Note: the PDK is modified. The flow below ran on ASAP7 with modified .lib files, in which the cells' delays, pin capacitances and power were randomly rescaled. The results are therefore not those of the original ASAP7. The other PDK files (.lef, .gds, wire RC) are unchanged.

**config.mk**
```make
export PLATFORM = asap7
export DESIGN_NAME = e203_exu_muldiv_seq_flat
export DESIGN_NICKNAME = d
export VERILOG_FILES = /design/src/rtl/e203_exu_muldiv_seq_pkg.sv /design/src/rtl/e203_exu_muldiv_seq_if.sv /design/src/rtl/e203_exu_muldiv_seq.sv /design/src/flat_wrapper.sv
export SDC_FILE = /design/constraint.sdc
export NUM_CORES = 1
export LEC_CHECK = 0
export BUFFER_PORTS_ARGS = -buffer_cell BUFx2_ASAP7_75t_R
export CORE_AREA = 1.2 1.2 5.9 6.1
export CORNER = TC
export DETAILED_ROUTE_END_ITERATION = 7
export DIE_AREA = 0 0 7.1 7.3
export PLACE_DENSITY = 0.81
export REMOVE_ABC_BUFFERS = 1
export SYNTH_ARGS = -nofsm -noshare
export SYNTH_HDL_FRONTEND = slang
export SYNTH_SLANG_ARGS = --single-unit
export TC_NLDM_LIB_FILES = /design/modified/asap7sc7p5t_AO_RVT_TT_nldm_211120.lib /design/modified/asap7sc7p5t_INVBUF_RVT_TT_nldm_220122.lib /design/modified/asap7sc7p5t_OA_RVT_TT_nldm_211120.lib /design/modified/asap7sc7p5t_SIMPLE_RVT_TT_nldm_211120.lib /design/modified/asap7sc7p5t_SEQ_RVT_TT_nldm_220123.lib
```
**constraint.sdc**
```tcl
# times in ps, capacitances in fF
create_clock -name clk -period 585 [get_ports clk]
set_clock_uncertainty 20 [all_clocks]
set_input_delay 117 -clock clk [delete_from_list [all_inputs] [get_ports clk]]
set_output_delay 117 -clock clk [all_outputs]
set_load 2 [all_outputs]
```
**src/rtl/e203_exu_muldiv_seq_pkg.sv**
```systemverilog
// Shared constants for the sequential mul/div controller:
// funct3 op codes, FSM state codes and iteration counts.
package e203_exu_muldiv_seq_pkg;

   localparam logic [2:0] E203_MULDIV_OP_MUL    = 3'd0;
   localparam logic [2:0] E203_MULDIV_OP_MULH   = 3'd1;
   localparam logic [2:0] E203_MULDIV_OP_MULHSU = 3'd2;
   localparam logic [2:0] E203_MULDIV_OP_MULHU  = 3'd3;
   localparam logic [2:0] E203_MULDIV_OP_DIV    = 3'd4;
   localparam logic [2:0] E203_MULDIV_OP_DIVU   = 3'd5;
   localparam logic [2:0] E203_MULDIV_OP_REM    = 3'd6;
   localparam logic [2:0] E203_MULDIV_OP_REMU   = 3'd7;

   localparam logic [2:0] E203_MULDIV_ST_IDLE   = 3'd0;
   localparam logic [2:0] E203_MULDIV_ST_EXEC   = 3'd1;
   localparam logic [2:0] E203_MULDIV_ST_CORR_Q = 3'd2;
   localparam logic [2:0] E203_MULDIV_ST_CORR_R = 3'd3;
   localparam logic [2:0] E203_MULDIV_ST_DONE   = 3'd4;

   localparam int E203_MULDIV_MUL_STEPS = 17;
   localparam int E203_MULDIV_DIV_STEPS = 33;
   localparam int E203_MULDIV_CNT_W     = 6;

endpackage

```
**src/rtl/e203_exu_muldiv_seq_if.sv**
```systemverilog
// Issue/result handshake and datapath control bundle.
// slave: controller side; master: issuing pipeline + datapath.
interface e203_exu_muldiv_seq_if;
   import e203_exu_muldiv_seq_pkg::*;

   logic       i_valid;
   logic       i_ready;
   logic [2:0] i_op;
   logic       i_b2b;
   logic       i_div0;
   logic       i_ovf;
   logic       i_flush;
   logic       o_valid;
   logic       o_ready;
   logic       o_special;
   logic       dp_init;
   logic       dp_step;
   logic       dp_corr_q;
   logic       dp_corr_r;
   logic       dp_b2b_sel;
   logic       dp_is_div;
   logic [E203_MULDIV_CNT_W-1:0] dp_cnt;

   modport slave (
      input  i_valid, i_op, i_b2b, i_div0, i_ovf,
      input  i_flush, o_ready,
      output i_ready, o_valid, o_special,
      output dp_init, dp_step, dp_corr_q, dp_corr_r,
      output dp_b2b_sel, dp_is_div, dp_cnt
   );

   modport master (
      output i_valid, i_op, i_b2b, i_div0, i_ovf,
      output i_flush, o_ready,
      input  i_ready, o_valid, o_special,
      input  dp_init, dp_step, dp_corr_q, dp_corr_r,
      input  dp_b2b_sel, dp_is_div, dp_cnt
   );

endinterface

```
**src/rtl/e203_exu_muldiv_seq.sv**
```systemverilog
// Sequencer for the multi-cycle mul/div unit: FSM + step counter.
// Ports: clk, rst_n (async low), bus (slave: issue/result/dp ctrl).
module e203_exu_muldiv_seq
   import e203_exu_muldiv_seq_pkg::*;
#(
   parameter int MUL_STEPS = E203_MULDIV_MUL_STEPS,
   parameter int DIV_STEPS = E203_MULDIV_DIV_STEPS
) (
   input logic                 clk,
   input logic                 rst_n,
   e203_exu_muldiv_seq_if.slave bus
);

   localparam int CW = E203_MULDIV_CNT_W;
   localparam logic [CW-1:0] MUL_LAST = CW'(MUL_STEPS - 1);
   localparam logic [CW-1:0] DIV_LAST = CW'(DIV_STEPS - 1);

   logic [2:0]    state_q;
   logic [2:0]    state_d;
   logic [CW-1:0] cnt_q;
   logic [2:0]    op_q;
   logic          special_q;
   logic          b2b_q;

   logic st_idle, st_exec, st_cq, st_cr, st_done;
   logic accept, is_div, last, clr;
   logic acc_div, acc_special, acc_b2b;

   assign st_idle = (state_q == E203_MULDIV_ST_IDLE);
   assign st_exec = (state_q == E203_MULDIV_ST_EXEC);
   assign st_cq   = (state_q == E203_MULDIV_ST_CORR_Q);
   assign st_cr   = (state_q == E203_MULDIV_ST_CORR_R);
   assign st_done = (state_q == E203_MULDIV_ST_DONE);

   // rst_n gating keeps the issue side quiet while reset is held
   assign bus.i_ready = rst_n & st_idle & ~bus.i_flush;
   assign accept      = bus.i_ready & bus.i_valid;

   assign acc_div     = bus.i_op[2];
   assign acc_special = acc_div & (bus.i_div0 | bus.i_ovf);
   assign acc_b2b     = (bus.i_op == E203_MULDIV_OP_MUL) & bus.i_b2b;

   assign is_div = (op_q >= E203_MULDIV_OP_DIV);
   assign last   = is_div ? (cnt_q == DIV_LAST)
                          : (cnt_q == MUL_LAST);

   // special/b2b flags live until the result leaves DONE or is aborted
   assign clr = bus.i_flush | (st_done & bus.o_ready);

   always_comb begin
      state_d = state_q;
      if (bus.i_flush) begin
         state_d = E203_MULDIV_ST_IDLE;
      end else begin
         unique case (1'b1)
            st_idle: if (accept)
               state_d = (acc_special | acc_b2b)
                       ? E203_MULDIV_ST_DONE
                       : E203_MULDIV_ST_EXEC;
            st_exec: if (last)
               state_d = is_div ? E203_MULDIV_ST_CORR_Q
                                : E203_MULDIV_ST_DONE;
            st_cq:   state_d = E203_MULDIV_ST_CORR_R;
            st_cr:   state_d = E203_MULDIV_ST_DONE;
            st_done: if (bus.o_ready)
               state_d = E203_MULDIV_ST_IDLE;
            default: state_d = E203_MULDIV_ST_IDLE;
         endcase
      end
   end

   always_ff @(posedge clk or negedge rst_n) begin
      if (!rst_n) begin
         state_q   <= E203_MULDIV_ST_IDLE;
         cnt_q     <= '0;
         op_q      <= '0;
         special_q <= 1'b0;
         b2b_q     <= 1'b0;
      end else begin
         state_q <= state_d;
         if (accept) begin
            op_q      <= bus.i_op;
            cnt_q     <= '0;
            special_q <= acc_special;
            b2b_q     <= acc_b2b;
         end else begin
            if (bus.dp_step)
               cnt_q <= cnt_q + 1'b1;
            if (clr) begin
               special_q <= 1'b0;
               b2b_q     <= 1'b0;
            end
         end
      end
   end

   assign bus.dp_init    = accept;
   assign bus.dp_step    = st_exec & ~bus.i_flush;
   assign bus.dp_corr_q  = st_cq & ~bus.i_flush;
   assign bus.dp_corr_r  = st_cr & ~bus.i_flush;
   assign bus.o_valid    = st_done & ~bus.i_flush;
   assign bus.o_special  = special_q;
   assign bus.dp_b2b_sel = b2b_q;
   assign bus.dp_is_div  = is_div;
   assign bus.dp_cnt     = cnt_q;

endmodule

```
**src/flat_wrapper.sv**
```systemverilog
// flat-port wrapper written by rule: the top's interface ports become plain ports
module e203_exu_muldiv_seq_flat import e203_exu_muldiv_seq_pkg::*;
#(
   parameter int MUL_STEPS = E203_MULDIV_MUL_STEPS,
   parameter int DIV_STEPS = E203_MULDIV_DIV_STEPS
)
  (clk, rst_n, bus_i_valid, bus_i_op, bus_i_b2b, bus_i_div0, bus_i_ovf, bus_i_flush, bus_o_ready, bus_i_ready, bus_o_valid, bus_o_special, bus_dp_init, bus_dp_step, bus_dp_corr_q, bus_dp_corr_r, bus_dp_b2b_sel, bus_dp_is_div, bus_dp_cnt);
  e203_exu_muldiv_seq_if bus_i ();
  input logic clk;
  input logic rst_n;
  input wire logic [$bits(bus_i.i_valid)-1:0] bus_i_valid;
  input wire logic [$bits(bus_i.i_op)-1:0] bus_i_op;
  input wire logic [$bits(bus_i.i_b2b)-1:0] bus_i_b2b;
  input wire logic [$bits(bus_i.i_div0)-1:0] bus_i_div0;
  input wire logic [$bits(bus_i.i_ovf)-1:0] bus_i_ovf;
  input wire logic [$bits(bus_i.i_flush)-1:0] bus_i_flush;
  input wire logic [$bits(bus_i.o_ready)-1:0] bus_o_ready;
  output wire logic [$bits(bus_i.i_ready)-1:0] bus_i_ready;
  output wire logic [$bits(bus_i.o_valid)-1:0] bus_o_valid;
  output wire logic [$bits(bus_i.o_special)-1:0] bus_o_special;
  output wire logic [$bits(bus_i.dp_init)-1:0] bus_dp_init;
  output wire logic [$bits(bus_i.dp_step)-1:0] bus_dp_step;
  output wire logic [$bits(bus_i.dp_corr_q)-1:0] bus_dp_corr_q;
  output wire logic [$bits(bus_i.dp_corr_r)-1:0] bus_dp_corr_r;
  output wire logic [$bits(bus_i.dp_b2b_sel)-1:0] bus_dp_b2b_sel;
  output wire logic [$bits(bus_i.dp_is_div)-1:0] bus_dp_is_div;
  output wire logic [$bits(bus_i.dp_cnt)-1:0] bus_dp_cnt;
  assign bus_i.i_valid = bus_i_valid;
  assign bus_i.i_op = bus_i_op;
  assign bus_i.i_b2b = bus_i_b2b;
  assign bus_i.i_div0 = bus_i_div0;
  assign bus_i.i_ovf = bus_i_ovf;
  assign bus_i.i_flush = bus_i_flush;
  assign bus_i.o_ready = bus_o_ready;
  assign bus_i_ready = bus_i.i_ready;
  assign bus_o_valid = bus_i.o_valid;
  assign bus_o_special = bus_i.o_special;
  assign bus_dp_init = bus_i.dp_init;
  assign bus_dp_step = bus_i.dp_step;
  assign bus_dp_corr_q = bus_i.dp_corr_q;
  assign bus_dp_corr_r = bus_i.dp_corr_r;
  assign bus_dp_b2b_sel = bus_i.dp_b2b_sel;
  assign bus_dp_is_div = bus_i.dp_is_div;
  assign bus_dp_cnt = bus_i.dp_cnt;
  e203_exu_muldiv_seq #(.MUL_STEPS(MUL_STEPS), .DIV_STEPS(DIV_STEPS)) u_core (.clk(clk), .rst_n(rst_n), .bus(bus_i));
endmodule
```
**asap7_excerpts/config.mk**
```make
# Excerpt of asap7/config.mk
# The design's config.mk overrides what is set with ?=.
export DONT_USE_CELLS          = *x1p*_ASAP7* *xp*_ASAP7*
export DONT_USE_CELLS          += SDF* ICG*
export MIN_ROUTING_LAYER       ?= M2
export MIN_CLK_ROUTING_LAYER   ?= M4
export MAX_ROUTING_LAYER       ?= M7
```
**asap7_excerpts/tech.lef**
```lef
# Excerpt of asap7/lef/asap7_tech_1x_201209.lef
LAYER M2
  TYPE ROUTING ;
  DIRECTION HORIZONTAL ;
  WIDTH 0.018 ;
  PITCH 0.045 0.036 ;
END M2
LAYER M3
  TYPE ROUTING ;
  DIRECTION VERTICAL ;
  PITCH 0.036 ;
  WIDTH 0.018 ;
END M3
LAYER M4
  TYPE ROUTING ;
  DIRECTION HORIZONTAL ;
  PITCH 0.048 ;
  WIDTH 0.024 ;
END M4
LAYER M5
  TYPE ROUTING ;
  DIRECTION VERTICAL ;
  PITCH 0.048 ;
  WIDTH 0.024 ;
END M5
LAYER M6
  TYPE ROUTING ;
  DIRECTION HORIZONTAL ;
  PITCH 0.064 ;
  WIDTH 0.032 ;
END M6
LAYER M7
  TYPE ROUTING ;
  DIRECTION VERTICAL ;
  PITCH 0.064 ;
  WIDTH 0.032 ;
  TYPE ROUTING ;
  DIRECTION VERTICAL ;
END M7
# Excerpt of asap7/lef/asap7sc7p5t_28_R_1x_220121a.lef
SITE asap7sc7p5t
  CLASS CORE ;
  SIZE 0.054 BY 0.270 ;
END asap7sc7p5t
```
**asap7_excerpts/setRC.tcl**
```tcl
# Excerpt of asap7/setRC.tcl
# kohm/um and fF/um, for estimates until the routed wires are extracted.
set_layer_rc -layer M2 -resistance 4.62311E-02 -capacitance 1.84542E-01
set_layer_rc -layer M3 -resistance 3.63251E-02 -capacitance 1.53955E-01
set_layer_rc -layer M4 -resistance 2.03083E-02 -capacitance 1.89434E-01
set_layer_rc -layer M5 -resistance 1.93005E-02 -capacitance 1.71593E-01
set_layer_rc -layer M6 -resistance 1.18619E-02 -capacitance 1.76146E-01
set_layer_rc -layer M7 -resistance 1.25311E-02 -capacitance 1.47030E-01
set_wire_rc -signal -resistance 3.23151E-02 -capacitance 1.73323E-01
set_wire_rc -clock -resistance 5.13971E-02 -capacitance 1.44549E-01
```
**asap7_excerpts/modified/cells.lib**
```liberty
/* Modified .lib (not the original ASAP7 values) */
/* An excerpt, not the whole library; the values are the modified ones that the flow read. It holds,
   for a selection of cell families, the type with the most total area after synthesis of run 1.
   Some cells of the worst setup path after layout of run 1 are included. Some of that path's arcs
   have their delay table, with only the index points near the path's slews and loads. The other
   tables are samples, cut to their first index points. All files have the units and conditions of
   the first. Everything else is left out. */
/* /design/modified/asap7sc7p5t_AO_RVT_TT_nldm_211120.lib (modified) */
library (asap7sc7p5t_AO_RVT_TT_nldm_211120) {
  delay_model : table_lookup;
  capacitive_load_unit (1,ff);
  leakage_power_unit : "1pW";
  time_unit : "1ps";
  voltage_unit : "1V";
  nom_voltage : 0.7;
  lu_table_template (delay_template_7x7_x1) {
    variable_1 : input_net_transition;
    variable_2 : total_output_net_capacitance;
  }
  cell (AO21x1_ASAP7_75t_R) {
    area : 0.08748;
    leakage_power () {
      value : 222.039;
    }
    pin (Y) {
      direction : output;
      function : "(A1 * A2) + (B)";
      timing () {
        related_pin : "A1";
        timing_sense : positive_unate;
        timing_type : combinational;
        cell_rise (delay_template_7x7_x1) {
          index_1 ("5, 10, 20");
          index_2 ("0.72, 1.44");
          values ( \
            "15.4822, 18.521", \
            "16.511, 19.5483", \
            "18.4006, 21.4412" \
          );
        }
      }
    }
    pin (A1) {
      direction : input;
      capacitance : 0.411459;
      rise_capacitance : 0.411459;
      fall_capacitance : 0.405134;
    }
    pin (A2) {
      direction : input;
      capacitance : 0.421815;
      rise_capacitance : 0.421815;
      fall_capacitance : 0.421511;
    }
    pin (B) {
      direction : input;
      capacitance : 0.422345;
      rise_capacitance : 0.417737;
      fall_capacitance : 0.422345;
    }
  }
}
/* /design/modified/asap7sc7p5t_INVBUF_RVT_TT_nldm_220122.lib (modified) */
library (asap7sc7p5t_INVBUF_RVT_TT_nldm_211120) {
  lu_table_template (delay_template_7x7_x1) {
    variable_1 : input_net_transition;
    variable_2 : total_output_net_capacitance;
  }
  power_lut_template (power_template_7x7_x1) {
    variable_1 : input_transition_time;
    variable_2 : total_output_net_capacitance;
  }
  cell (BUFx2_ASAP7_75t_R) {
    area : 0.0729;
    pin (Y) {
      direction : output;
      function : "A";
      timing () {
        related_pin : "A";
        timing_sense : positive_unate;
        timing_type : combinational;
        cell_rise (delay_template_7x7_x1) {
          index_1 ("10, 20, 40");
          index_2 ("1.44, 2.88");
          values ( \
            "24.4303, 28.6681", \
            "28.6479, 32.9143", \
            "35.6415, 40.0416" \
          );
        }
      }
    }
    pin (A) {
      direction : input;
      capacitance : 0.395366;
      rise_capacitance : 0.395366;
      fall_capacitance : 0.39533;
    }
  }
  cell (BUFx6f_ASAP7_75t_R) {
    area : 0.1458;
    leakage_power () {
      value : 851.286;
    }
    pin (Y) {
      direction : output;
      function : "A";
    }
    pin (A) {
      direction : input;
      capacitance : 0.890124;
      rise_capacitance : 0.889251;
      fall_capacitance : 0.890124;
    }
  }
  cell (INVx1_ASAP7_75t_R) {
    area : 0.04374;
    leakage_power () {
      value : 54.7399;
    }
    pin (Y) {
      direction : output;
      function : "!A";
      timing () {
        related_pin : "A";
        timing_sense : negative_unate;
        timing_type : combinational;
        cell_rise (delay_template_7x7_x1) {
          index_1 ("40, 80, 160");
          index_2 ("0.72, 1.44");
          values ( \
            "13.1795, 17.3868", \
            "17.7104, 23.6236", \
            "23.9948, 32.1759" \
          );
        }
      }
      internal_power () {
        related_pin : "A";
        rise_power (power_template_7x7_x1) {
          index_1 ("5, 10");
          index_2 ("0.72, 1.44");
          values ( \
            "0.150754, 0.154699", \
            "0.144134, 0.147855" \
          );
        }
      }
    }
    pin (A) {
      direction : input;
      capacitance : 0.650924;
      rise_capacitance : 0.650924;
      fall_capacitance : 0.650629;
    }
  }
}
/* /design/modified/asap7sc7p5t_OA_RVT_TT_nldm_211120.lib (modified) */
library (asap7sc7p5t_OA_RVT_TT_nldm_211120) {
  lu_table_template (delay_template_7x7_x1) {
    variable_1 : input_net_transition;
    variable_2 : total_output_net_capacitance;
  }
  cell (OAI21x1_ASAP7_75t_R) {
    area : 0.11664;
    leakage_power () {
      value : 141.486;
    }
    pin (Y) {
      direction : output;
      function : "(!A1 * !A2) + (!B)";
      timing () {
        related_pin : "A1";
        timing_sense : negative_unate;
        timing_type : combinational;
        cell_rise (delay_template_7x7_x1) {
          index_1 ("5, 10");
          index_2 ("0.72, 1.44, 2.88");
          values ( \
            "12.6046, 16.0813, 22.9814", \
            "14.4553, 17.9669, 24.9106" \
          );
        }
      }
    }
    pin (A1) {
      direction : input;
      capacitance : 0.990036;
      rise_capacitance : 0.990036;
      fall_capacitance : 0.976375;
    }
    pin (A2) {
      direction : input;
      capacitance : 0.847722;
      rise_capacitance : 0.847722;
      fall_capacitance : 0.847656;
    }
    pin (B) {
      direction : input;
      capacitance : 1.11311;
      rise_capacitance : 1.11121;
      fall_capacitance : 1.11311;
    }
  }
}
/* /design/modified/asap7sc7p5t_SIMPLE_RVT_TT_nldm_211120.lib (modified) */
library (asap7sc7p5t_SIMPLE_RVT_TT_nldm_211120) {
  lu_table_template (delay_template_7x7_x1) {
    variable_1 : input_net_transition;
    variable_2 : total_output_net_capacitance;
  }
  power_lut_template (power_template_7x7_x1) {
    variable_1 : input_transition_time;
    variable_2 : total_output_net_capacitance;
  }
  cell (AND3x1_ASAP7_75t_R) {
    area : 0.08748;
    leakage_power () {
      value : 136.026;
    }
    pin (Y) {
      direction : output;
      function : "(A * B * C)";
      timing () {
        related_pin : "A";
        timing_sense : positive_unate;
        timing_type : combinational;
        cell_rise (delay_template_7x7_x1) {
          index_1 ("5, 10, 20");
          index_2 ("0.72, 1.44, 2.88");
          values ( \
            "22.5603, 26.4562, 33.1188", \
            "23.895, 27.8396, 34.4257", \
            "26.8471, 30.6782, 37.3293" \
          );
        }
      }
      internal_power () {
        related_pin : "C";
        rise_power (power_template_7x7_x1) {
          index_1 ("5, 10, 20");
          index_2 ("0.72, 1.44");
          values ( \
            "0.0817273, 0.0852924", \
            "0.0790398, 0.0824415", \
            "0.0750777, 0.078164" \
          );
        }
      }
    }
    pin (A) {
      direction : input;
      capacitance : 0.507189;
      rise_capacitance : 0.506628;
      fall_capacitance : 0.507189;
    }
    pin (B) {
      direction : input;
      capacitance : 0.475593;
      rise_capacitance : 0.475593;
      fall_capacitance : 0.465347;
    }
    pin (C) {
      direction : input;
      capacitance : 0.474969;
      rise_capacitance : 0.474969;
      fall_capacitance : 0.463778;
    }
  }
  cell (NAND2x1_ASAP7_75t_R) {
    area : 0.08748;
    leakage_power () {
      value : 150.539;
    }
    pin (Y) {
      direction : output;
      function : "(!A) + (!B)";
      timing () {
        related_pin : "A";
        timing_sense : negative_unate;
        timing_type : combinational;
        cell_fall (delay_template_7x7_x1) {
          index_1 ("40, 80");
          index_2 ("0.72, 1.44");
          values ( \
            "13.8835, 17.1246", \
            "17.0995, 21.5385" \
          );
        }
      }
    }
    pin (A) {
      direction : input;
      capacitance : 0.851557;
      rise_capacitance : 0.851557;
      fall_capacitance : 0.820415;
    }
    pin (B) {
      direction : input;
      capacitance : 0.851685;
      rise_capacitance : 0.850405;
      fall_capacitance : 0.851685;
    }
  }
  cell (NOR2x1_ASAP7_75t_R) {
    area : 0.08748;
    leakage_power () {
      value : 90.2691;
    }
    pin (Y) {
      direction : output;
      function : "(!A * !B)";
      timing () {
        related_pin : "A";
        timing_sense : negative_unate;
        timing_type : combinational;
        cell_rise (delay_template_7x7_x1) {
          index_1 ("5, 10");
          index_2 ("0.72, 1.44, 2.88");
          values ( \
            "11.5852, 15.0874, 21.9867", \
            "13.4621, 16.9919, 23.9271" \
          );
        }
      }
    }
    pin (A) {
      direction : input;
      capacitance : 1.04141;
      rise_capacitance : 1.00229;
      fall_capacitance : 1.04141;
    }
    pin (B) {
      direction : input;
      capacitance : 1.05787;
      rise_capacitance : 1.05787;
      fall_capacitance : 1.0553;
    }
  }
  cell (OR3x1_ASAP7_75t_R) {
    area : 0.08748;
    leakage_power () {
      value : 183.743;
    }
    pin (Y) {
      direction : output;
      function : "(A) + (B) + (C)";
      timing () {
        related_pin : "C";
        timing_sense : positive_unate;
        timing_type : combinational;
        cell_fall (delay_template_7x7_x1) {
          index_1 ("20, 40, 80");
          index_2 ("0.72, 1.44, 2.88");
          values ( \
            "36.4601, 40.6625, 47.5955", \
            "40.775, 45.0188, 51.9997", \
            "46.9533, 51.3774, 58.6007" \
          );
        }
      }
    }
    pin (A) {
      direction : input;
      capacitance : 0.461377;
      rise_capacitance : 0.461377;
      fall_capacitance : 0.459741;
    }
    pin (B) {
      direction : input;
      capacitance : 0.431388;
      rise_capacitance : 0.42256;
      fall_capacitance : 0.431388;
    }
    pin (C) {
      direction : input;
      capacitance : 0.431611;
      rise_capacitance : 0.421959;
      fall_capacitance : 0.431611;
    }
  }
  cell (TIEHIx1_ASAP7_75t_R) {
    area : 0.04374;
    leakage_power () {
      value : 0.964516;
    }
    pin (H) {
      direction : output;
      function : "1";
    }
  }
  cell (XNOR2x2_ASAP7_75t_R) {
    area : 0.16038;
    leakage_power () {
      value : 286.21;
    }
    pin (Y) {
      direction : output;
      function : "(A * B) + (!A * !B)";
      timing () {
        related_pin : "A";
        timing_sense : positive_unate;
        timing_type : combinational;
        when : "B";
        cell_rise (delay_template_7x7_x1) {
          index_1 ("5, 10, 20");
          index_2 ("1.44, 2.88, 5.76");
          values ( \
            "30.6114, 35.7775, 44.6494", \
            "32.2254, 37.3909, 46.2645", \
            "35.3681, 40.5164, 49.357" \
          );
        }
      }
    }
    pin (A) {
      direction : input;
      capacitance : 0.797577;
      rise_capacitance : 0.794082;
      fall_capacitance : 0.797577;
    }
    pin (B) {
      direction : input;
      capacitance : 0.771085;
      rise_capacitance : 0.771085;
      fall_capacitance : 0.685331;
    }
  }
}
/* /design/modified/asap7sc7p5t_SEQ_RVT_TT_nldm_220123.lib (modified) */
library (asap7sc7p5t_SEQ_RVT_TT_nldm_220123) {
  lu_table_template (delay_template_7x7) {
    variable_1 : input_net_transition;
    variable_2 : total_output_net_capacitance;
  }
  power_lut_template (passive_power_template_7x1) {
    variable_1 : input_transition_time;
  }
  cell (DFFASRHQNx1_ASAP7_75t_R) {
    area : 0.37908;
    leakage_power () {
      value : 481.887;
    }
    pin (QN) {
      direction : output;
      function : "IQN";
      timing () {
        related_pin : "CLK";
        timing_sense : non_unate;
        timing_type : rising_edge;
        cell_rise (delay_template_7x7) {
          index_1 ("20, 40");
          index_2 ("2.88, 5.76, 11.52, 23.04");
          values ( \
            "65.8883, 79.1452, 101.986, 145.082", \
            "71.1279, 84.3886, 107.207, 150.451" \
          );
        }
      }
    }
    pin (CLK) {
      direction : input;
      capacitance : 0.449012;
      rise_capacitance : 0.449012;
      fall_capacitance : 0.447263;
      internal_power () {
        when : "(!D * !RESETN * !SETN * !QN)";
        rise_power (passive_power_template_7x1) {
          index_1 ("5, 10");
          values ( \
            "0.216281, 0.213927" \
          );
        }
      }
    }
    pin (D) {
      direction : input;
      capacitance : 0.544829;
      rise_capacitance : 0.544829;
      fall_capacitance : 0.541992;
    }
    pin (RESETN) {
      direction : input;
      capacitance : 0.717596;
      rise_capacitance : 0.717596;
      fall_capacitance : 0.715204;
    }
    pin (SETN) {
      direction : input;
      capacitance : 1.04707;
      rise_capacitance : 1.04492;
      fall_capacitance : 1.04707;
    }
    ff (IQN,IQNN) {
      clear : "!SETN";
      clocked_on : "CLK";
      next_state : "!D";
      preset : "!RESETN";
    }
  }
}
```
# results with the modified .lib
; ---- The excerpt's cells in the synthesized netlist of run 1
[synth_cell_usage]
columns = cell_type, count, total_area_um2
row1 = DFFASRHQNx1, 12, 4.549
row2 = INVx1, 17, 0.744
row3 = AND3x1, 6, 0.525
row4 = OR3x1, 6, 0.525
row5 = OAI21x1, 4, 0.467
row6 = AO21x1, 5, 0.437
row7 = BUFx6f, 3, 0.437
row8 = NAND2x1, 4, 0.350
row9 = XNOR2x2, 2, 0.321
row10 = NOR2x1, 1, 0.087
row11 = BUFx2, 1, 0.073
row12 = TIEHIx1, 1, 0.044
row13 = other types (16), 23, 2.785
row14 = all cells, 85, 11.343

; ---- Slew, load and delay along the final worst setup path of run 1
; Loads are pin plus wire capacitance. Wire resistance can move a delay away from a plain table lookup.
[layout_launch]
path_type = register -> output
launch_clock_arrival_ps = 50.5
[layout_path_arcs]
columns = cell_type, arc, edge_in_out, input_wire_delay_ps, input_transition_ps, load_cap_fF, cell_delay_ps
row1 = DFFASRHQNx1, CLK -> QN, rise -> rise, 0.0, 26.5, 7.49, 87.4
row2 = NAND2x1, A -> Y, rise -> fall, 0.5, 75.5, 1.31, 20.2
row3 = OR3x1, C -> Y, fall -> fall, 0.2, 21.7, 0.95, 38.1
row4 = OR2x2, A -> Y, fall -> fall, 0.1, 16.0, 7.85, 45.0
row5 = INVx1, A -> Y, fall -> rise, 0.6, 40.1, 1.42, 17.3
row6 = BUFx2, A -> Y, rise -> rise, 0.1, 19.5, 2.24, 30.7
[layout_path_end]
t_arrival_ps = 290.8
required_time_ps = 448.0
slack_ps = 157.2

# results with the modified .lib
==> impl_metrics.py, run 1 <==
metrics = {
    "worst_setup_path": {
        "r2r_cells": 4,
        "cp.arrival_ps": 291,
        "cp.required_ps": 448,
        "endpoint_kind": "output pin",
        "cp-start-kind": "flip-flop",
        "reg2reg_slack_ps": 263,
        "cp_max_fo": 11,
        "path_class": "flip-flop to output pin",
        "rr_startpoint": "u_core.state_q[0]",
        "r2r_end": "u_core.bus.dp_cnt[3]",
    },
    "logic_synthesis": {
        "synth_largest_area_cell": "DFFASRHQNx1",
        "synthFlopType": "DFFASRHQNx1",
        "synthCells": 85,
        "synth.cell_area_um2": 11.3,
        "yosys-top-cells-area": "DFFASRHQNx1, INVx1, AND3x1",
        "yosysSeqAreaShare_pct": 40.1,
        "synth.most_common_cell": "INVx1",
        "synth_cell_type_count": 28,
        "yosysWarnings": 1,
        "synth_top_area_share_pct": 40.1,
        "ys_top_cells_by_count": "INVx1, DFFASRHQNx1, AND3x1, OR3x1, AO21x1",
        "async_flop_share_pct": 100,
        "syn_area_per_cell_um2": 0.133,
        "synth-seq-cells": 12,
    },
    "floorplan": {
        "die-area_um2": 51.8,
        "initial_core_util_pct": 53.2,
        "num_rows": 17,
        "die_width_um": 7.10,
        "core_area_um2": 21.3,
        "dieHeight_um": 7.30,
        "io_pins": 26,
    },
    "timing": {
        "max_freq_ghz": 2.34,
        "whs_ps": 36.2,
        "fin_crit_sh_pct": 73.1,
        "hold_viol_final": 0,
        "rsz0062_at_grt": "false",
        "period_needed_ps": 428,
        "finalSetupTns_ps": 0,
        "slew_violations": 0,
        "setup_viol_count_final": 0,
        "slew_headroom_pct": 76.1,
        "worstMarginPinSlew_ps": 76.6,
    },
    "pwr": {
        "vdd_drop_max_v": 0.00253,
        "power.leakage_uw": 0.0169,
        "power_uw": 97.3,
        "power_density_nw_per_um2": 6780,
    },
    "global_routing": {
        "grt-ovfl-total": 0,
        "groute.usage.overall_pct": 5.39,
        "grt_pass1_wl_um": 352,
        "grt_max_degree": 16,
        "grt_pass1_vias": 800,
    },
    "clock_network": {
        "cts-resized-gates": 0,
        "cts-root-buf": "BUFx2",
        "cts_tree": "built",
        "cts_buffers": 3,
        "htree_levels": 1,
        "clock_latency_ps": 51,
        "cts_max_path_buffers": 2,
        "cts.sinks": 12,
        "cts_hold_buf": 0,
        "postCtsSetupBuffers": 0,
        "cts.clk_slew.worst_paths_ps": 27,
    },
    "final_layout": {
        "nets": 133,
        "multi_input_area_um2": 5.44,
        "regArea_um2": 4.55,
        "stdcell_count": 154,
        "fillers": 130,
        "drive_gt1_share_pct": 37.5,
        "insertedDiodeCount": 0,
        "area_delta_synth_final_pct": 26.5,
    },
    "route": {
        "dr.pass1.iters": 2,
        "routed_via_density": 5.57,
        "ant_nets": 0,
        "drt_iter0_markers": 3,
        "drc": 0,
        "post_drt_wl_per_cell_um": 1.38,
        "wl_um": 213,
        "vias": 858,
    },
    "hold_path": {
        "holdPathStages": 1,
        "min_from": "u_core.bus.dp_b2b_sel",
        "hold_end": "u_core.bus.dp_b2b_sel",
        "hp-class": "flip-flop to flip-flop",
    },
    "job": {
        "drv_cap": 0,
    },
    "place": {
        "gp_congestion": 0.483,
        "portBuffers": 25,
        "dp_cells": 151,
        "dp_hpwl_um": 175,
    },
    "status": {
        "status": "complete, no violations",
    },
}
layout make-up:
class	instances	share of cell area (%)
Sequential cell	12	31.7
Multi-Input combinational cell	50	37.9
Inverter	18	5.59
Tap cell	34	6.91
Clock buffer	3	1.52
Timing Repair Buffer	25	12.7
Tie cell	12	3.66
through the flow:
step	setup slack [ps]	util [%]	area [um2]
final	157	67.3	14.3
after global routing	143	67.3	14.3
after CTS	157	67.3	14.3
after detailed placement	166	66.3	14.1
after global placement	168	66.3	14.1
after floorplan	235	-	11.3
how the worst max path moves through the flow:
stage	slack, ps	end	from
floorplan	235	bus_dp_init	bus_i_flush
global placement	168	bus_dp_init	rst_n
detailed placement	166	bus_dp_init	rst_n
CTS	157	bus_dp_init	u_core.state_q[0]
global route	143	bus_dp_init	u_core.state_q[0]
finish	157	bus_dp_init	u_core.state_q[0]
sequential cells by signal, indices dropped and copies added, names as in the netlist:
register,count
u_core.bus.o_special,1
u_core.state_q,3
u_core.bus.dp_cnt,6
u_core.op_q,1
u_core.bus.dp_b2b_sel,1
cell families (layout without fill, tap and decap cells):
group,count (synthesis),after routing,synth area share [%]
AOI/OAI and AO/OA,14,14,14.5
buffers and inverters,22,46,11.6
xor gates and xnor gates,3,3,4.37
DFF,12,12,40.1
and+or+nand+nor,33,33,29.0
other,1,12,0.386
layout by cell type (no fill, tap or decap):
cell type | netlist | layout
AO31x2 | 1 | 1
OR5x2 | 1 | 1
BUFx2 | 1 | 28
AO21x1 | 5 | 5
NOR2x1 | 1 | 1
XNOR2x1 | 1 | 1
OR5x1 | 1 | 1
OR4x1 | 1 | 1
OR2x2 | 2 | 2
TIEHIx1 | 1 | 12
AND4x1 | 1 | 1
NAND3x1 | 1 | 1
AOI21x1 | 1 | 1
OA21x2 | 1 | 1
OR3x1 | 6 | 6
INVx2 | 1 | 1
XNOR2x2 | 2 | 2
OAI21x1 | 4 | 4
AND3x1 | 6 | 6
NAND2x1 | 4 | 4
INVx1 | 17 | 17
AND4x2 | 2 | 2
AND2x2 | 3 | 3
AND2x4 | 2 | 2
OR4x2 | 2 | 2
OAI22x1 | 2 | 2
DFFASRHQNx1 | 12 | 12
critical path, stage by stage (launching register included):
cell and delay, ps:
DFFASRHQNx1 87, NAND2x1 20, OR3x1 38, OR2x2 45, INVx1 17, BUFx2 31
metal layers:
layer / up-vias / track usage [%] / share of wire, % / wire, um
M1: 337 / - / - / -
M7: - / 0 / 0 / 0
M5: 0 / 2.83 / 7.5 / 16
M6: 0 / 0 / 0 / 0
M2: 445 / 11.2 / 36 / 77
M3: 58 / 10.4 / 47 / 100
M4: 18 / 2.11 / 8.9 / 19
report_power, final:
part / total [uW] / internal [uW] / leakage (uW) / switching [uW]
clock: 13.1 / 6.11 / 0.000426 / 6.98
sequential: 32.4 / 23.2 / 0.00305 / 9.25
combinational: 51.8 / 28.5 / 0.0135 / 23.2
(Power assumes the default switching activity.)
==> run 2: changes to the inputs <==
--- a/config.mk
+++ b/config.mk
@@ -6,11 +6,11 @@
 export NUM_CORES = 1
 export LEC_CHECK = 0
 export BUFFER_PORTS_ARGS = -buffer_cell BUFx2_ASAP7_75t_R
-export CORE_AREA = 1.2 1.2 5.9 6.1
+export CORE_AREA = 1.2 1.2 6.1 6.3
 export CORNER = TC
 export DETAILED_ROUTE_END_ITERATION = 7
-export DIE_AREA = 0 0 7.1 7.3
-export PLACE_DENSITY = 0.81
+export DIE_AREA = 0 0 7.3 7.5
+export PLACE_DENSITY = 0.76
 export REMOVE_ABC_BUFFERS = 1
 export SYNTH_ARGS = -nofsm -noshare
 export SYNTH_HDL_FRONTEND = slang
==> constraint.sdc (replaced) <==
# times in ps, capacitances in fF
create_clock -name clk -period 450 [get_ports clk]
set_clock_uncertainty 20 [all_clocks]
set_input_delay 90 -clock clk [delete_from_list [all_inputs] [get_ports clk]]
set_output_delay 90 -clock clk [all_outputs]
set_load 2 [all_outputs]
# results with the modified .lib
==> run 2 against run 1 <==
  * Worst setup slack got worse by 110 ps
  * First-iteration DRC count increased to 4.3 times the previous value
  * Clock power up 120%
  * Via count increased by 2.1%
  * Global-route usage up 0.18 points
  * Design area increased by 2.4%
  * Worst hold slack worse by 0.16 ps
  * Critical path type unchanged
  * Largest cell class unchanged
==> impl_metrics.py, run 2 (same netlist as run 1, synthesis figures left out) <==
metrics = {
    "floorplan": {
        "dieHeight_um": 7.50,
        "die_width_um": 7.30,
        "initial_core_util_pct": 48.6,
        "num_rows": 18,
        "core_area_um2": 23.4,
        "die-area_um2": 54.8,
        "io_pins": 26,
    },
    "final_layout": {
        "drive_gt1_share_pct": 38.5,
        "area_delta_synth_final_pct": 29.6,
        "layout_commonest_cell": "BUFx2",
        "insertedDiodeCount": 0,
        "nets": 134,
        "stdcell_count": 158,
        "final_cell_mix": "BUFx2, INVx1, DFFASRHQNx1, TIEHIx1",
        "largest_reg_flops": 6,
    },
    "route": {
        "drt_iter0_markers": 13,
        "wl_um": 223,
        "route.m4.wl_um": 17,
        "wl_m3_um": 108,
        "vias": 876,
        "post_drt_wl_per_cell_um": 1.41,
        "drc": 0,
        "routed_via_density": 5.54,
        "routedLengthm2_um": 76,
        "dr.pass1.iters": 3,
        "ant_nets": 0,
    },
    "worst_setup_path": {
        "max_stage_delay_ps": 88,
        "path_class": "flip-flop to output pin",
        "slowest_stage": "DFFASRHQNx1",
        "endpoint_kind": "output pin",
        "cp-start-kind": "flip-flop",
        "setup.worst_path.start": "u_core.state_q[0]",
        "rr_startpoint": "u_core.state_q[1]",
        "reg2reg_slack_ps": 128,
        "cp.required_ps": 340,
        "cp_max_fo": 11,
        "cp.arrival_ps": 290,
        "crit_chain": "NAND2x1, OR3x1, OR2x2, INVx1, BUFx2",
    },
    "global_routing": {
        "grt_pass1_wl_um": 386,
        "groute.usage.overall_pct": 5.57,
        "grt_max_degree": 15,
        "grt-ovfl-total": 0,
        "grt_pass1_vias": 880,
    },
    "pwr": {
        "clock_power_share_pct": 20.6,
        "power.leakage_uw": 0.0178,
        "power.switching_uw": 52.4,
        "power_density_nw_per_um2": 9410,
        "switching_share_pct": 37.8,
        "pwr-share-comb_pct": 49.0,
        "vdd_drop_max_v": 0.00501,
        "seqPwrFrac_pct": 30.5,
        "p_int_uw": 86.0,
    },
    "clock_network": {
        "postCtsSetupBuffers": 0,
        "cts.sinks": 12,
        "cts_buffers": 3,
        "cts_max_path_buffers": 2,
        "cts-root-buf": "BUFx2",
        "cts_hold_buf": 0,
        "clock_latency_ps": 52,
        "cts-resized-gates": 0,
        "cts.clk_slew.worst_paths_ps": 28,
        "cts_tree": "built",
        "htree_levels": 1,
    },
    "timing": {
        "fin_crit_sh_pct": 88.9,
        "finalSetupTns_ps": 0,
        "worstMarginPinSlew_ps": 76.0,
        "slew_headroom_pct": 76.2,
        "period_needed_ps": 400,
        "max_freq_ghz": 2.50,
        "setup_viol_count_final": 0,
        "rsz0062_at_grt": "false",
        "hold_viol_final": 0,
        "slew_violations": 0,
    },
    "hold_path": {
        "hp-class": "flip-flop to flip-flop",
        "min_from": "u_core.bus.o_special",
    },
    "place": {
        "dp_hpwl_um": 189,
        "dp_cells": 154,
        "gp_congestion": 0.464,
        "portBuffers": 25,
    },
    "job": {
        "drv_cap": 0,
    },
    "status": {
        "status": "complete, no violations",
    },
}
[run 2: cell count changes in the layout (fill, tap and decap cells not counted)]
cell    change
BUFx10      +1
BUFx3       +1
[run 2: final timing paths]
| path | to | cells past startpoint |
|---|---|---|
| max | bus_dp_init | 5 |
| min | u_core.bus.o_special | 1 |
| max reg2reg | u_core.bus.dp_cnt[3] | 5 |
| min reg2reg | u_core.bus.o_special | 1 |
| max in group asynchronous | u_core.state_q[2] | 2 |
| min in group asynchronous | u_core.bus.dp_cnt[5] | 2 |
[run 2: layer usage]
metal / up-vias / part of all wire (%) / global-route usage [%]
M1: 340 / - / -
M2: 467 / 34 / 11.7
M3: 46 / 48 / 10.7
M4: 23 / 7.6 / 2.06
M5: 0 / 9.0 / 2.97
M6: 0 / 0 / 0
M7: - / 0 / 0
[run 2: layout make-up]
cell class,instances,area (um2)
Clock buffer,4,0.423
Fill cell,139,8.66
Inverter,18,0.802
Multi-Input combinational cell,50,5.44
Sequential cell,12,4.55
Tap cell,36,1.05
Tie cell,12,0.525
Timing Repair Buffer,26,1.91
[run 2: critical path: cells and delay by family (launching register included)]
family        cells  cell delay, ps
simple gates      3             102
flops             1              88
buf+inv           2              47
[run 2: per-stage QoR]
stage / setup WS [ps] / hold WS [ps] / instance area (um2) / util [%] / total power (uW)
after floorplan: 142 / 34.3 / 11.3 / - / 91.6
after detailed placement: 89.2 / 36.9 / 14.3 / 61.1 / 111
after global placement: 90.3 / 36.4 / 14.3 / 61.1 / 110
after global routing: 33.9 / 38.2 / 14.7 / 62.9 / 145
after CTS: 49.6 / 36.4 / 14.7 / 62.9 / 139
final: 50.0 / 36.0 / 14.7 / 62.9 / 138
[run 2: power groups by stage]
stage                     clock network (uW)  registers [uW]  logic (uW)
after floorplan                            0            40.9        50.7
after global placement                     0            42.6        67.2
after detailed placement                   0            42.9        68.1
after CTS                               29.0            42.1        68.3
after global routing                    30.2            43.3        72.0
final                                   28.4            42.2        67.7
==> run 3: changes to the inputs <==
==> constraint.sdc (replaced) <==
# times in ps, capacitances in fF
create_clock -name clk -period 450 [get_ports clk]
set_clock_uncertainty 20 [all_clocks]
set_input_delay 90 -clock clk [delete_from_list [all_inputs] [get_ports clk]]
set_output_delay 90 -clock clk [all_outputs]
set_load 5 [all_outputs]
# results with the modified .lib
==> run 3 against run 2 <==
  * Worst hold slack worse by 20 ps
  * Non-clock buffer count unchanged
  * Total power grew 8.1%
  * Sequential cell count is the same
  * Critical endpoint unchanged
  * Highest routed layer unchanged
==> impl_metrics.py, run 3 (same netlist as run 1, synthesis figures left out) <==
metrics = {
    "status": {
        "status": "complete, no violations",
    },
    "final_layout": {
        "final_cell_mix": "BUFx2, INVx1, DFFASRHQNx1, TIEHIx1",
        "drive_gt1_share_pct": 38.5,
        "layout_commonest_cell": "BUFx2",
        "area_delta_synth_final_pct": 29.6,
        "nets": 134,
        "insertedDiodeCount": 0,
        "largest_reg_flops": 6,
        "final_core_util_pct": 62.9,
    },
    "clock_network": {
        "cts_tree": "built",
        "cts.sinks": 12,
        "cts-resized-gates": 0,
        "clock_latency_ps": 54,
        "cts_max_path_buffers": 2,
        "cts_buffers": 3,
        "htree_levels": 1,
        "cts_hold_buf": 0,
        "cts.clk_slew.worst_paths_ps": 31,
        "cts-root-buf": "BUFx2",
        "postCtsSetupBuffers": 0,
    },
    "worst_setup_path": {
        "r2r_cells": 4,
        "cp.arrival_ps": 305,
        "cp.required_ps": 340,
        "setup.worst_path.start": "u_core.state_q[0]",
        "rr_startpoint": "u_core.state_q[0]",
        "crit_path_end": "bus_dp_init",
        "reg2reg_slack_ps": 126,
        "r2r_end": "u_core.bus.dp_cnt[3]",
        "path_class": "flip-flop to output pin",
        "cp-start-kind": "flip-flop",
        "cp_max_fo": 11,
        "endpoint_kind": "output pin",
    },
    "timing": {
        "fin_crit_sh_pct": 92.1,
        "period_needed_ps": 415,
        "slew_headroom_pct": 75.4,
        "max_freq_ghz": 2.41,
        "rsz0062_at_grt": "false",
        "setup_viol_count_final": 0,
        "slew_violations": 0,
        "hold_viol_final": 0,
        "worstMarginPinSlew_ps": 78.8,
        "finalSetupTns_ps": 0,
    },
    "pwr": {
        "power.leakage_uw": 0.0178,
        "vdd_drop_max_v": 0.00371,
        "power_density_nw_per_um2": 10200,
    },
    "route": {
        "wl_um": 228,
        "routed_via_density": 5.65,
        "wl_m3_um": 115,
        "top_layer": "M5",
        "drt_iter0_markers": 53,
        "routedLengthm2_um": 70,
        "route.m4.wl_um": 26,
        "ant_nets": 0,
        "drc": 0,
        "post_drt_wl_per_cell_um": 1.44,
        "vias": 892,
        "dr.pass1.iters": 3,
    },
    "place": {
        "portBuffers": 25,
        "gp_congestion": 0.462,
        "dp_hpwl_um": 186,
    },
    "floorplan": {
        "core_area_um2": 23.4,
        "num_rows": 18,
        "io_pins": 26,
        "initial_core_util_pct": 48.6,
        "die-area_um2": 54.8,
        "dieHeight_um": 7.50,
        "die_width_um": 7.30,
    },
    "job": {
        "drv_cap": 0,
    },
    "global_routing": {
        "grt_pass1_wl_um": 393,
        "grt_pass1_vias": 932,
        "grt-ovfl-total": 0,
        "grt_max_degree": 12,
        "groute.usage.overall_pct": 5.67,
    },
    "hold_path": {
        "hp-class": "input pin to asynchronous set/reset pin",
    },
}
run 3: cell counts in the layout (fill, tap and decap cells not counted):
Identical to the previous run, type by type.
run 3: report_power, final:
part	leakage, uW	internal [uW]	total, uW	switching [uW]
Sequential	0.00305	30.1	42.2	12.1
Combinational	0.0137	37.6	78.3	40.7
Clock	0.00106	18.6	29.0	10.4
Total	0.0178	86.2	150	63.2
run 3: worst min-delay path by stage:
stage / startpoint / end / slack (ps) / depth (start not counted)
global route: rst_n / u_core.bus.dp_cnt[4] / 15 / 1
global placement: u_core.bus.o_special / u_core.bus.o_special / 36 / 1
detailed placement: u_core.bus.dp_b2b_sel / u_core.bus.dp_b2b_sel / 36 / 1
finish: rst_n / u_core.bus.dp_cnt[4] / 16 / 1
CTS: rst_n / u_core.bus.dp_cnt[4] / 17 / 1
floorplan: u_core.bus.o_special / u_core.bus.o_special / 34 / 1
run 3: metrics by stage:
| stage | cell area (um2) | cells | setup WS, ps | power (uW) | hold slack (ps) |
|---|---|---|---|---|---|
| after floorplan | 11.3 | 92 | 138 | 102 | 34.3 |
| final | 14.7 | 158 | 35.5 | 150 | 16.4 |
| after global routing | 14.7 | 158 | 23.9 | 156 | 14.7 |
| after global placement | 14.3 | 154 | 81.9 | 120 | 36.4 |
| after CTS | 14.7 | 158 | 38.7 | 150 | 17.3 |
| after detailed placement | 14.3 | 154 | 79.6 | 121 | 36.4 |
run 3: routing by layer:
layer	up-vias	track usage [%]
M3	59	11.2
M5	0	2.36
M1	340	-
M4	20	3.56
M6	0	0
M2	473	10.7
M7	-	0
run 3: cell type report:
class | count | area [um2]
fillers | 138 | 8.66
multi-input cells | 50 | 5.44
flip-flops and latches | 12 | 4.55
repair buffers | 26 | 1.91
well taps | 36 | 1.05
inverters | 18 | 0.802
tie cells | 12 | 0.525
clock buffers | 4 | 0.423
run 3: worst max-delay path, cell delays in order, from the launching register on:
cell and delay [ps]:
DFFASRHQNx1 88, NAND2x1 19, OR3x1 38, OR2x2 46
INVx1 17, BUFx2 38
